$ cat src/rtl/operand_fifo_if.sv
// Handshake bundle between the accumulator (push side), operand_fifo and the
// execute stage (out side).
interface operand_fifo_if #(
  parameter int DEPTH = 4
);
  localparam int LW = $clog2(DEPTH) + 1;

  logic          push;
  logic [1:0]    push_cnt;
  logic [7:0]    push_b0;
  logic [7:0]    push_b1;
  logic [7:0]    push_b2;
  logic          full;
  logic          out_valid;
  logic          out_ready;
  logic [1:0]    out_cnt;
  logic [7:0]    out_b0;
  logic [7:0]    out_b1;
  logic [7:0]    out_b2;
  logic [LW-1:0] level;
  logic          overflow;
  logic          ovf_clr;

  modport master (
    output push, push_cnt, push_b0, push_b1, push_b2, out_ready, ovf_clr,
    input  full, out_valid, out_cnt, out_b0, out_b1, out_b2, level, overflow
  );

  modport slave (
    input  push, push_cnt, push_b0, push_b1, push_b2, out_ready, ovf_clr,
    output full, out_valid, out_cnt, out_b0, out_b1, out_b2, level, overflow
  );
endinterface

$ cat src/rtl/operand_fifo.sv
// Group FIFO between accumulator and execute stage; keeps byte count plus up to
// three bytes per entry. Define OPFIFO_BYPASS_EN for same-cycle pass-through when empty.
module operand_fifo #(
  parameter int DEPTH = 4
) (
  input  logic          clk,
  input  logic          rst_n,
  operand_fifo_if.slave bus
);
  localparam int AW = $clog2(DEPTH);
  localparam int PW = AW + 1;

  typedef struct packed {
    logic [1:0] cnt;
    logic [7:0] b0;
    logic [7:0] b1;
    logic [7:0] b2;
  } entry_t;

  entry_t        mem [DEPTH];
  logic [PW-1:0] wr_ptr;
  logic [PW-1:0] rd_ptr;
  logic [PW-1:0] lvl;
  logic [AW-1:0] wr_idx;
  logic [AW-1:0] rd_idx;
  logic          empty;
  logic          full_w;
  logic          push_vld;
  logic          bypass;
  logic          out_valid_w;
  logic          pop;
  logic          accept;
  logic          wr_en;
  logic          rd_en;
  logic          lost;
  logic          overflow_q;
  entry_t        push_e;
  entry_t        head_e;
  entry_t        out_e;

  // Bytes beyond the group's count are stored as zero, never copied from the inputs.
  function automatic entry_t mask_group(input logic [1:0] cnt, input logic [7:0] b0,
                                        input logic [7:0] b1, input logic [7:0] b2);
    entry_t e;
    e.cnt = cnt;
    e.b0  = (cnt >= 2'd1) ? b0 : 8'h00;
    e.b1  = (cnt >= 2'd2) ? b1 : 8'h00;
    e.b2  = (cnt == 2'd3) ? b2 : 8'h00;
    return e;
  endfunction

  assign wr_idx   = wr_ptr[AW-1:0];
  assign rd_idx   = rd_ptr[AW-1:0];
  assign empty    = (wr_ptr == rd_ptr);
  assign full_w   = (wr_idx == rd_idx) && (wr_ptr[AW] != rd_ptr[AW]);
  assign lvl      = wr_ptr - rd_ptr;
  assign push_vld = bus.push && (bus.push_cnt != 2'd0);
  assign push_e   = mask_group(bus.push_cnt, bus.push_b0, bus.push_b1, bus.push_b2);
  assign head_e   = mem[rd_idx];

`ifdef OPFIFO_BYPASS_EN
  assign bypass = empty && push_vld;
`else
  assign bypass = 1'b0;
`endif

  always_comb begin
    out_valid_w = 1'b0;
    out_e       = '0;
    if (bypass) begin
      out_valid_w = 1'b1;
      out_e       = push_e;
    end else if (!empty) begin
      out_valid_w = 1'b1;
      out_e       = head_e;
    end
  end

  // A pop on a full FIFO frees the slot the same-cycle push lands in.
  assign pop    = out_valid_w && bus.out_ready;
  assign accept = push_vld && (!full_w || pop);
  assign wr_en  = accept && !(bypass && bus.out_ready);
  assign rd_en  = pop && !empty;
  assign lost   = push_vld && full_w && !pop;

  always_ff @(posedge clk or negedge rst_n) begin
    if (!rst_n) begin
      wr_ptr     <= '0;
      rd_ptr     <= '0;
      overflow_q <= 1'b0;
    end else begin
      if (wr_en) wr_ptr <= wr_ptr + PW'(1);
      if (rd_en) rd_ptr <= rd_ptr + PW'(1);
      if (lost)             overflow_q <= 1'b1;
      else if (bus.ovf_clr) overflow_q <= 1'b0;
    end
  end

  always_ff @(posedge clk) begin
    if (wr_en) mem[wr_idx] <= push_e;
  end

  assign bus.full      = full_w;
  assign bus.level     = lvl;
  assign bus.overflow  = overflow_q;
  assign bus.out_valid = out_valid_w;
  assign bus.out_cnt   = out_e.cnt;
  assign bus.out_b0    = out_e.b0;
  assign bus.out_b1    = out_e.b1;
  assign bus.out_b2    = out_e.b2;
endmodule

$ cat src/flat_wrapper.sv
// flat-port wrapper written by rule: the top's interface ports become plain ports
module operand_fifo_flat 
#(
  parameter int DEPTH = 4
)
  (clk, rst_n, bus_push, bus_push_cnt, bus_push_b0, bus_push_b1, bus_push_b2, bus_out_ready, bus_ovf_clr, bus_full, bus_out_valid, bus_out_cnt, bus_out_b0, bus_out_b1, bus_out_b2, bus_level, bus_overflow);
  operand_fifo_if #(.DEPTH(DEPTH)) bus_i ();
  input  logic clk;
  input  logic rst_n;
  input wire logic [$bits(bus_i.push)-1:0] bus_push;
  input wire logic [$bits(bus_i.push_cnt)-1:0] bus_push_cnt;
  input wire logic [$bits(bus_i.push_b0)-1:0] bus_push_b0;
  input wire logic [$bits(bus_i.push_b1)-1:0] bus_push_b1;
  input wire logic [$bits(bus_i.push_b2)-1:0] bus_push_b2;
  input wire logic [$bits(bus_i.out_ready)-1:0] bus_out_ready;
  input wire logic [$bits(bus_i.ovf_clr)-1:0] bus_ovf_clr;
  output wire logic [$bits(bus_i.full)-1:0] bus_full;
  output wire logic [$bits(bus_i.out_valid)-1:0] bus_out_valid;
  output wire logic [$bits(bus_i.out_cnt)-1:0] bus_out_cnt;
  output wire logic [$bits(bus_i.out_b0)-1:0] bus_out_b0;
  output wire logic [$bits(bus_i.out_b1)-1:0] bus_out_b1;
  output wire logic [$bits(bus_i.out_b2)-1:0] bus_out_b2;
  output wire logic [$bits(bus_i.level)-1:0] bus_level;
  output wire logic [$bits(bus_i.overflow)-1:0] bus_overflow;
  assign bus_i.push = bus_push;
  assign bus_i.push_cnt = bus_push_cnt;
  assign bus_i.push_b0 = bus_push_b0;
  assign bus_i.push_b1 = bus_push_b1;
  assign bus_i.push_b2 = bus_push_b2;
  assign bus_i.out_ready = bus_out_ready;
  assign bus_i.ovf_clr = bus_ovf_clr;
  assign bus_full = bus_i.full;
  assign bus_out_valid = bus_i.out_valid;
  assign bus_out_cnt = bus_i.out_cnt;
  assign bus_out_b0 = bus_i.out_b0;
  assign bus_out_b1 = bus_i.out_b1;
  assign bus_out_b2 = bus_i.out_b2;
  assign bus_level = bus_i.level;
  assign bus_overflow = bus_i.overflow;
  operand_fifo #(.DEPTH(DEPTH)) u_core (.clk(clk), .rst_n(rst_n), .bus(bus_i));
endmodule
$ cat config.mk
export PLATFORM = asap7
export DESIGN_NAME = operand_fifo_flat
export DESIGN_NICKNAME = d
export VERILOG_FILES = /design/src/rtl/operand_fifo_if.sv /design/src/rtl/operand_fifo.sv /design/src/flat_wrapper.sv
export SDC_FILE = /design/constraint.sdc
export NUM_CORES = 1
export LEC_CHECK = 0
export BUFFER_PORTS_ARGS = -buffer_cell BUFx3_ASAP7_75t_R
export CORE_MARGIN = 1.5
export CORE_UTILIZATION = 35
export CORNER = WC
export CTS_BUF_LIST = BUFx2_ASAP7_75t_R BUFx4_ASAP7_75t_R BUFx8_ASAP7_75t_R
export DETAILED_ROUTE_END_ITERATION = 8
export PLACE_DENSITY = 0.64
export SYNTH_ARGS = -nofsm -noshare
export SYNTH_HDL_FRONTEND = slang
export SYNTH_SLANG_ARGS = --single-unit
$ cat constraint.sdc
# times in ps, capacitances in fF
create_clock -name clk -period 520 [get_ports clk]
set_input_delay 130 -clock clk [delete_from_list [all_inputs] [get_ports clk]]
set_output_delay 130 -clock clk [all_outputs]
set_load 5 [all_outputs]
==> run metrics, run 1 <==
Ys Warns 1; crit-path cells BUFx8, NAND2x1, OA211x2, OA21x2, BUFx6f; Max-Cap Viols 0; Initial DRT Pass Iterations 4; Yosys cell types 26; min Tclk post-route 586.6 ps; clock slew seen by the registers of the worst setup and hold paths 51 ps; DP Wirelength 1175 µm; max frequency 1705 MHz; routed vias/inst 7.140; Routed WL per cell 2.219 µm; RSZ-0062 raised after global routing true; die height 18.32 µm; M4 GRT Util 0.02221; endpoints failing setup 30; H-tree Lvls 3; Req. time, crit path 390 ps; Seq/Total Area, Yosys 0.4015; drt drc 0; Synth Flop Type DFFHQNx1; Ports 63; LEAKAGE 1123 nW; skew final 8.081 ps; DR iter-0 viols 171; Vias 5833; Num CTS Buffers 9; Gate Count Post-Synth 640; slew margin rel. 0.2487; Setup WS post-layout -66.58 ps; worst-path maximum fanout 40; antenna viol nets, final 0; first-pass GRT wire length 2761 µm; most frequent cells in the layout 104 x DFFHQNx1, 89 x NAND2x1, 75 x INVx1; CTS tree built; GRT busiest layer M2; Hold Buf Count CTS 0; final hold violations 0; Place WS 34.77 ps; Least-Margin Pin Slew 240.4 ps; Die X 18.32 µm; CP endpoint kind primary output; Std-Cell Rows 56; port bufs 62; Syn Area/Cell 0.1284 µm²; die area 335.6 µm²; failing checks negative setup slack; GR Layer Usage M2 0.1576; Root Driver BUFx4; crit-path max cell delay 113 ps; commonest non-fill, non-tap cell in the layout DFFHQNx1; Clock Tree Buf Depth 2; GR Util M3 0.1212; Setup CP Type reg -> out; Worst path slowest cell DFFASRHQNx1; vias in the first global route 5193; # nets final 732; fraction of layout cells with a size suffix above 1 0.3376; Synth Register Bits 111; total congestion overflow 0; worst skew pair latency 102 ps; GPL Wtd Cong 0.5182; Worst Path Arrival 457 ps; Total Routing Usage GR 0.06425; Setup Total Neg Slack -1724 ps; Core ar. 231.1 µm²; mapped cell area 82.14 µm²; Min-Delay Path Class in -> async; CTS Sinks 111; Initial Util 0.3555; status finished with violations; n_diodes 0; Setup crit start kind register; VDD IR max 0.004610 V; Final period util 1.128; FFs w/ async S/R, synth 0.06306; WL final 1813 µm; pin count of the biggest net entering global routing 41; max-slew violations 0; PD cells 14410 nW/µm²; P&R area growth vs syn 14.27%
## sequential cells by signal (all words and copies together), names as in the netlist
| register | flops |
|---|---|
| u_core.mem | 104 |
| u_core.rd_ptr | 3 |
| u_core.wr_ptr | 3 |
| u_core.bus.overflow | 1 |
## cell type report
cell class              count  area, µm²
multi-input cells         394      40.55
flip-flops and latches    111      32.98
well taps                 112      3.266
clock inverters             6     0.9331
tie cells                   7     0.3062
inverters                  77      3.426
clock buffers              10     0.9914
fillers                  1175      137.2
repair buffers            100      11.42
## final timing paths
kind                                       start                   to  slack (ps)  depth (start not counted)
worst max register to register  u_core.rd_ptr[0]    u_core.mem[1][12]           4                          7
worst min-delay path                       rst_n     u_core.wr_ptr[1]          11                          1
worst max-delay path            u_core.rd_ptr[0]        bus_out_b2[1]         -67                          5
min in group clk                     bus_ovf_clr  u_core.bus.overflow          51                          3
max in group asynchronous                  rst_n     u_core.rd_ptr[2]         486                          1
worst min register to register  u_core.mem[2][6]     u_core.mem[2][6]          78                          1
## critical path: cells and delay by family (launching register included)
kind            cells  cell delay, ps
flops               1             113
simple gates        1              23
compound gates      2             100
buf+inv             2             103
## report_power, final
| group | internal (mW) | total (mW) | switching [mW] | leakage (nW) |
|---|---|---|---|---|
| Clock | 0.0311 | 0.101 | 0.0700 | 23.8 |
| Combinational | 0.407 | 0.823 | 0.415 | 788 |
| Sequential | 0.377 | 0.429 | 0.0519 | 311 |
| Total | 0.815 | 1.35 | 0.537 | 1120 |
## cell usage after synthesis, types with 2 or more instances
library cell / instances / area, µm²
AO21x1: 52 / 4.549
XOR2x2: 4 / 0.6415
NAND2x1: 90 / 7.873
OA21x2: 26 / 2.654
AND3x1: 72 / 6.299
BUFx2: 44 / 3.208
INVx1: 77 / 3.368
OR3x1: 2 / 0.1750
NAND2x2: 2 / 0.2916
DFFHQNx1: 104 / 30.33
OA211x2: 52 / 6.065
XNOR2x2: 6 / 0.9623
OAI22x1: 52 / 7.582
BUFx12f: 5 / 1.312
BUFx3: 7 / 0.6124
AND2x2: 27 / 2.362
DFFASRHQNx1: 7 / 2.654
AND4x1: 3 / 0.3062
## logic make-up after synthesis
kind of cell / synth area share
AOI/OAI and AO/OA: 0.2567
xor gates and xnor gates: 0.01952
adders and majority gates: 0.002485
buffers and inverters: 0.1053
DFF: 0.4015
other: 0.0005325
and+or+nand+nor: 0.2141
## per-stage QoR
step	hold slack (ps)	instance area [µm²]	power [mW]	cells	utilization
after global routing	3.606	93.87	1.405	817	0.4062
final	10.64	93.87	1.353	817	0.4062
after floorplan	75.72	82.42	1.021	646	-
after detailed placement	78.50	89.10	1.181	796	0.3856
after CTS	10.79	93.33	1.348	816	0.4039
after global placement	77.59	89.10	1.180	796	0.3856
## repair_timing
action                                  4_1_cts  5_1_grt
endpoints found under the setup margin       29       31
pin swaps                                     1       23
setup buffers                                 4        1
gates resized for setup                      64       16
## layer usage
| metal | vias to the layer above | wire length, µm |
|---|---|---|
| M1 | 2271 | - |
| M2 | 3212 | 768 |
| M3 | 310 | 835 |
| M4 | 40 | 170 |
| M5 | 0 | 39 |
| M6 | 0 | 0 |
| M7 | - | 0 |
(Power assumes the default switching activity.)
==> run 2, diff against run 1 <==
- MAX_ROUTING_LAYER: default -> M5
==> run 2 against run 1 <==
Against the previous run: critical path type unchanged; via count decreased by 0.53%; total power down 0.50%; clock skew up 0.18 ps; final area decreased by 0.12%; critical path depth up 1; the flow still finishes with violations (negative setup slack); critical endpoint is now bus_out_cnt[0]; global-route usage increased by 2.0 points; clock-buffer cell count is 1 lower.
==> run metrics, run 2 (synthesis gave the netlist of run 1 again) <==
worst-path maximum fanout 9 (-78%); LEAKAGE 1115 nW (-0.77%); clock slew seen by the registers of the worst setup and hold paths 50 ps (about the same); endpoints failing setup 30 (unchanged); skew final 8.266 ps (+0.1849 ps); routed vias/inst 7.102 (-0.53%); VDD IR max 0.004407 V (-4.4%); min Tclk post-route 583.8 ps (-2.769 ps); first-pass GRT wire length 2782 µm (+0.76%); max frequency 1713 MHz (+0.47%); die height 18.32 µm (unchanged); worst hold margin 11.37 ps (+0.7348 ps); # nets final 732 (unchanged); Clock Tree Buf Depth 2 (unchanged); Core ar. 231.1 µm² (unchanged); CP endpoint kind primary output; Max-Cap Viols 0 (unchanged); n_diodes 0 (unchanged); GPL Wtd Cong 0.5637 (+8.8%); Initial Util 0.3555 (unchanged); Initial DRT Pass Iterations 4 (unchanged); Root Driver BUFx4; Vias 5802 (-0.53%); Least-Margin Pin Slew 245.2 ps (+4.815 ps); Setup crit start kind register; Setup WS post-layout -63.81 ps (+2.769 ps); PD cells 14360 nW/µm² (-0.37%); Req. time, crit path 390 ps (about the same); RSZ-0062 raised after global routing true; CTS tree built; slew margin rel. 0.2337 (-0.01505); failing checks negative setup slack; Regs by FF count u_core.mem: 104 flops, u_core.rd_ptr: 3 flops, u_core.wr_ptr: 3 flops; most flop-heavy register u_core.mem; WL final 1823 µm (+0.55%); Routed WL per cell 2.231 µm (+0.55%); max-slew violations 0 (unchanged); total congestion overflow 0 (unchanged); DR iter-0 viols 99 (-42%); fraction of layout cells with a size suffix above 1 0.3404 (+0.002837); Std-Cell Rows 56 (unchanged); Worst Path Arrival 454 ps (-3 ps); most frequent cells in the layout 104 x DFFHQNx1, 87 x NAND2x1, 75 x INVx1; P&R area growth vs syn 14.13%; die area 335.6 µm² (unchanged); Die X 18.32 µm (unchanged); CTS Sinks 111 (unchanged); Final period util 1.123 (-0.005325); Largest register FFs 104 (unchanged); worst skew pair latency 100 ps (about the same); Ports 63 (unchanged); H-tree Lvls 3 (unchanged); antenna viol nets, final 0 (unchanged); Total Routing Usage GR 0.08402 (+0.01977); Num CTS Buffers 9 (unchanged); pin count of the biggest net entering global routing 41 (unchanged); DP Wirelength 1188 µm (+1.1%); final hold violations 0 (unchanged); drt drc 0 (unchanged); commonest non-fill, non-tap cell in the layout DFFHQNx1; status finished with violations; vias in the first global route 5171 (-0.42%); Setup Total Neg Slack -1647 ps (+76.84 ps); Min-Delay Path Class in -> async; Setup CP Type reg -> out; port bufs 62 (unchanged)
==> run 2: worst paths after layout <==
path,startpoint,depth (start not counted),slack (ps),endpoint
worst max-delay path,u_core.rd_ptr[0],6,-64,bus_out_cnt[0]
worst min register to register,u_core.mem[2][7],1,78,u_core.mem[2][7]
min in group clk,bus_ovf_clr,3,51,u_core.bus.overflow
worst min-delay path,rst_n,1,11,u_core.bus.overflow
max in group asynchronous,rst_n,1,485,u_core.wr_ptr[0]
worst max register to register,u_core.rd_ptr[0],7,8,u_core.mem[0][17]
==> run 2: layout make-up <==
cell class	count	area, µm²
Sequential cell	111	32.98
Multi-Input combinational cell	395	40.81
Tap cell	112	3.266
Clock inverter	7	1.094
Fill cell	1159	137.3
Timing Repair Buffer	99	10.94
Tie cell	7	0.3062
Clock buffer	9	0.9185
Inverter	77	3.441
==> run 2: through the flow <==
step | worst slack [ps] | total power, mW | area, µm² | instances | util
global placement | 29.66 | 1.181 | 89.16 | 797 | 0.3859
global route | -81.45 | 1.396 | 93.75 | 817 | 0.4057
floorplan | 4.154 | 1.021 | 82.42 | 646 | -
CTS | -67.25 | 1.340 | 93.05 | 816 | 0.4027
finish | -63.81 | 1.346 | 93.75 | 817 | 0.4057
detailed placement | 24.49 | 1.184 | 89.16 | 797 | 0.3859
==> run 2: critical path: stages, from the launching register on <==
cell         delay (ps)
DFFASRHQNx1         116
BUFx6f               49
BUFx4f               41
NAND2x1              15
OA211x2              53
OA21x2               39
BUFx3                36
==> run 2: metal layers <==
layer	GRT usage	vias up	part of all wire	wire [µm]
M7	-	-	0	0
M6	-	0	0	0
M5	0.01215	0	0.019	34
M4	0.02107	34	0.083	151
M3	0.1235	273	0.47	858
M2	0.1584	3223	0.43	777
M1	-	2272	-	-
==> run 2: where the power goes <==
group	switching, mW	internal, mW	total [mW]
logic	0.416	0.396	0.813
registers	0.0525	0.377	0.430
clock network	0.0721	0.0315	0.104
total	0.540	0.805	1.35
==> run 2: repair_timing <==
item / in CTS / in global routing
gates resized for setup: 56 / 16
gates cloned: 0 / 1
hold buffers: 0 / 0
pin swaps: 11 / 3
setup endpoints to repair: 29 / 74
setup buffers: 3 / 1
==> run 3, diff against run 2 <==
- CAP_MARGIN: default -> 20
- PLACE_DENSITY: 0.64 -> 0.52
==> run 3 against run 2 <==
Against the previous run: the run still ends with negative setup slack unresolved; non-clock buffer count up 17; sequential cell count unchanged; final area up 2.5%; utilization up 1.0 points; global-route usage up 1.0 points; fmax about the same; clock power up 5%; clock-buffer cell count up 3; register-to-register slack better by 24 ps; worst hold slack better by 2.8 ps; die area unchanged; total power up 5.0%; largest cell class unchanged.
==> run metrics, run 3 (synthesis gave the netlist of run 1 again) <==
PD cells 14710 nW/µm² (+2.5%); Regs by FF count u_core.mem: 104 flops, u_core.rd_ptr: 3 flops, u_core.wr_ptr: 3 flops; Multi-input gate area 40.49 µm² (-0.79%); commonest non-fill, non-tap cell in the layout DFFHQNx1; reg-to-reg endpoint u_core.wr_ptr[2]; die height 18.32 µm (unchanged); Routed WL per cell 2.472 µm (+11%); crit-path max cell delay 108 ps (-9 ps); total congestion overflow 0 (unchanged); failing checks negative setup slack; Worst path slowest cell DFFASRHQNx1; Root Driver BUFx4; LEAKAGE 1182 nW (+6.0%); routed vias/inst 7.305 (+2.9%); Min-Delay Path Class in -> async; M4 GRT Util 0.01889 (-0.002176); # nets final 748 (+2.2%); Largest register FFs 104 (unchanged); GRT busiest layer M2; Filler cells 1166 (+0.60%); endpoints failing setup 30 (unchanged); vias in the first global route 5606 (+8.4%); CP endpoint kind primary output; dpl cell area 89.49 µm² (+0.38%); DR iter-0 viols 106 (+7.1%); GR Layer Usage M2 0.1826 (+0.02416); status finished with violations; Ports 63 (unchanged); Clock Tree Buf Depth 2 (unchanged); VDD IR max 0.004994 V (+13%); max-slew violations 0 (unchanged); Max-Cap Viols 0 (unchanged); cell count after placement 801 (+0.50%); Std-Cell Rows 56 (unchanged); clock slew seen by the registers of the worst setup and hold paths 48 ps (-2 ps); n_diodes 0 (unchanged); register area 32.98 µm² (unchanged); Final period util 1.124 (about the same); antenna viol nets, final 0 (unchanged); max frequency 1712 MHz (about the same); RSZ-0062 raised after global routing true; CTS Sinks 111 (unchanged); die area 335.6 µm² (unchanged); Num CTS Buffers 9 (unchanged); CTS tree built; final hold violations 0 (unchanged); Design Area, Final 96.07 µm² (+2.5%); Final Non-Filler Cells 833 (+2.0%); Setup WS post-layout -64.25 ps (-0.4393 ps); P&R area growth vs syn 16.95%; pin count of the biggest net entering global routing 41 (unchanged); most frequent cells in the layout 104 x DFFHQNx1, 90 x NAND2x1, 76 x INVx1; reg-to-reg slack, setup 32 ps (+24 ps); Setup Total Neg Slack -1709 ps (-61.39 ps); drt drc 0 (unchanged); fraction of layout cells with a size suffix above 1 0.3495 (+0.009089); Place WS 33.35 ps (+8.857 ps); Initial DRT Pass Iterations 4 (unchanged); port bufs 62 (unchanged); crit-path cells BUFx3, BUFx16f, NAND2x1, OA211x2, OA21x2, BUFx6f; Setup crit start kind register; DP Wirelength 1312 µm (+10%); GPL Wtd Cong 0.5719 (+1.5%); skew final 6.991 ps (-1.275 ps); Die X 18.32 µm (unchanged); worst-path maximum fanout 19 (+10); min Tclk post-route 584.2 ps (+0.4393 ps); Setup CP Type reg -> out; slew margin rel. 0.4738 (+0.2402); Worst Path Arrival 454 ps (about the same); most flop-heavy register u_core.mem; H-tree Lvls 3 (unchanged); Req. time, crit path 390 ps (about the same); Core ar. 231.1 µm² (unchanged); WL final 2059 µm (+13%); Vias 6085 (+4.9%); GR Util M3 0.1331 (+0.009627); Least-Margin Pin Slew 168.4 ps (-76.85 ps); worst skew pair latency 99 ps (about the same); Initial Util 0.3555 (unchanged); Total Routing Usage GR 0.09419 (+0.01017); R2R cell count 7 (unchanged); Reg2Reg Launch Point u_core.rd_ptr[0]; first-pass GRT wire length 3097 µm (+11%); Final Core Density 0.4158 (+0.01003)
run 3: power breakdown:
part	internal [mW]	switching, mW	total (mW)
Clock	0.0428	0.0663	0.109
Combinational	0.438	0.437	0.876
Sequential	0.377	0.0516	0.429
Total	0.857	0.555	1.41
run 3: critical path, delay by kind of cell, from the launching register on:
| kind | cells | cell delay (ps) |
|---|---|---|
| buf+inv | 3 | 120 |
| flops | 1 | 108 |
| compound gates | 2 | 96 |
| simple gates | 1 | 18 |
run 3: per-stage QoR:
step	power, mW	hold slack (ps)
3_3_place_gp	1.188	77.57
5_1_grt	1.465	3.822
3_5_place_dp	1.190	78.71
4_1_cts	1.395	9.449
6_report	1.413	14.17
2_1_floorplan	1.021	75.72
run 3: how the worst max path moves through the flow:
stage / startpoint / to / slack [ps] / cells past startpoint
after global placement: u_core.rd_ptr[0] / bus_out_b2[2] / 32 / 5
final: u_core.rd_ptr[0] / bus_out_b0[4] / -64 / 6
after detailed placement: u_core.rd_ptr[0] / bus_out_b2[2] / 33 / 5
after floorplan: u_core.rd_ptr[0] / bus_out_b0[0] / 4 / 6
after CTS: u_core.rd_ptr[0] / bus_out_b2[4] / -65 / 7
after global routing: u_core.rd_ptr[0] / bus_out_b1[3] / -81 / 7
run 3: layout make-up:
class	count	area share
Multi-Input combinational cell	394	0.4215
Clock inverter	4	0.003491
Inverter	77	0.03536
Tap cell	112	0.03400
Timing Repair Buffer	116	0.1442
Clock buffer	12	0.01503
Tie cell	7	0.003187
Sequential cell	111	0.3433
run 3: timing repair:
action | in CTS | in global routing
hold buffers | 0 | 0
gates resized for setup | 86 | 17
endpoints found under the setup margin | 29 | 30
setup buffers | 10 | 0
gates cloned | 2 | 4
pin swaps | 5 | 3
hold endpoints to repair | 0 | 0
run 3: metal layers:
metal | vias up | wire (µm)
M1 | 2303 | -
M2 | 3378 | 881
M3 | 361 | 932
M4 | 43 | 193
M5 | 0 | 51
M6 | 0 | 0
M7 | - | 0
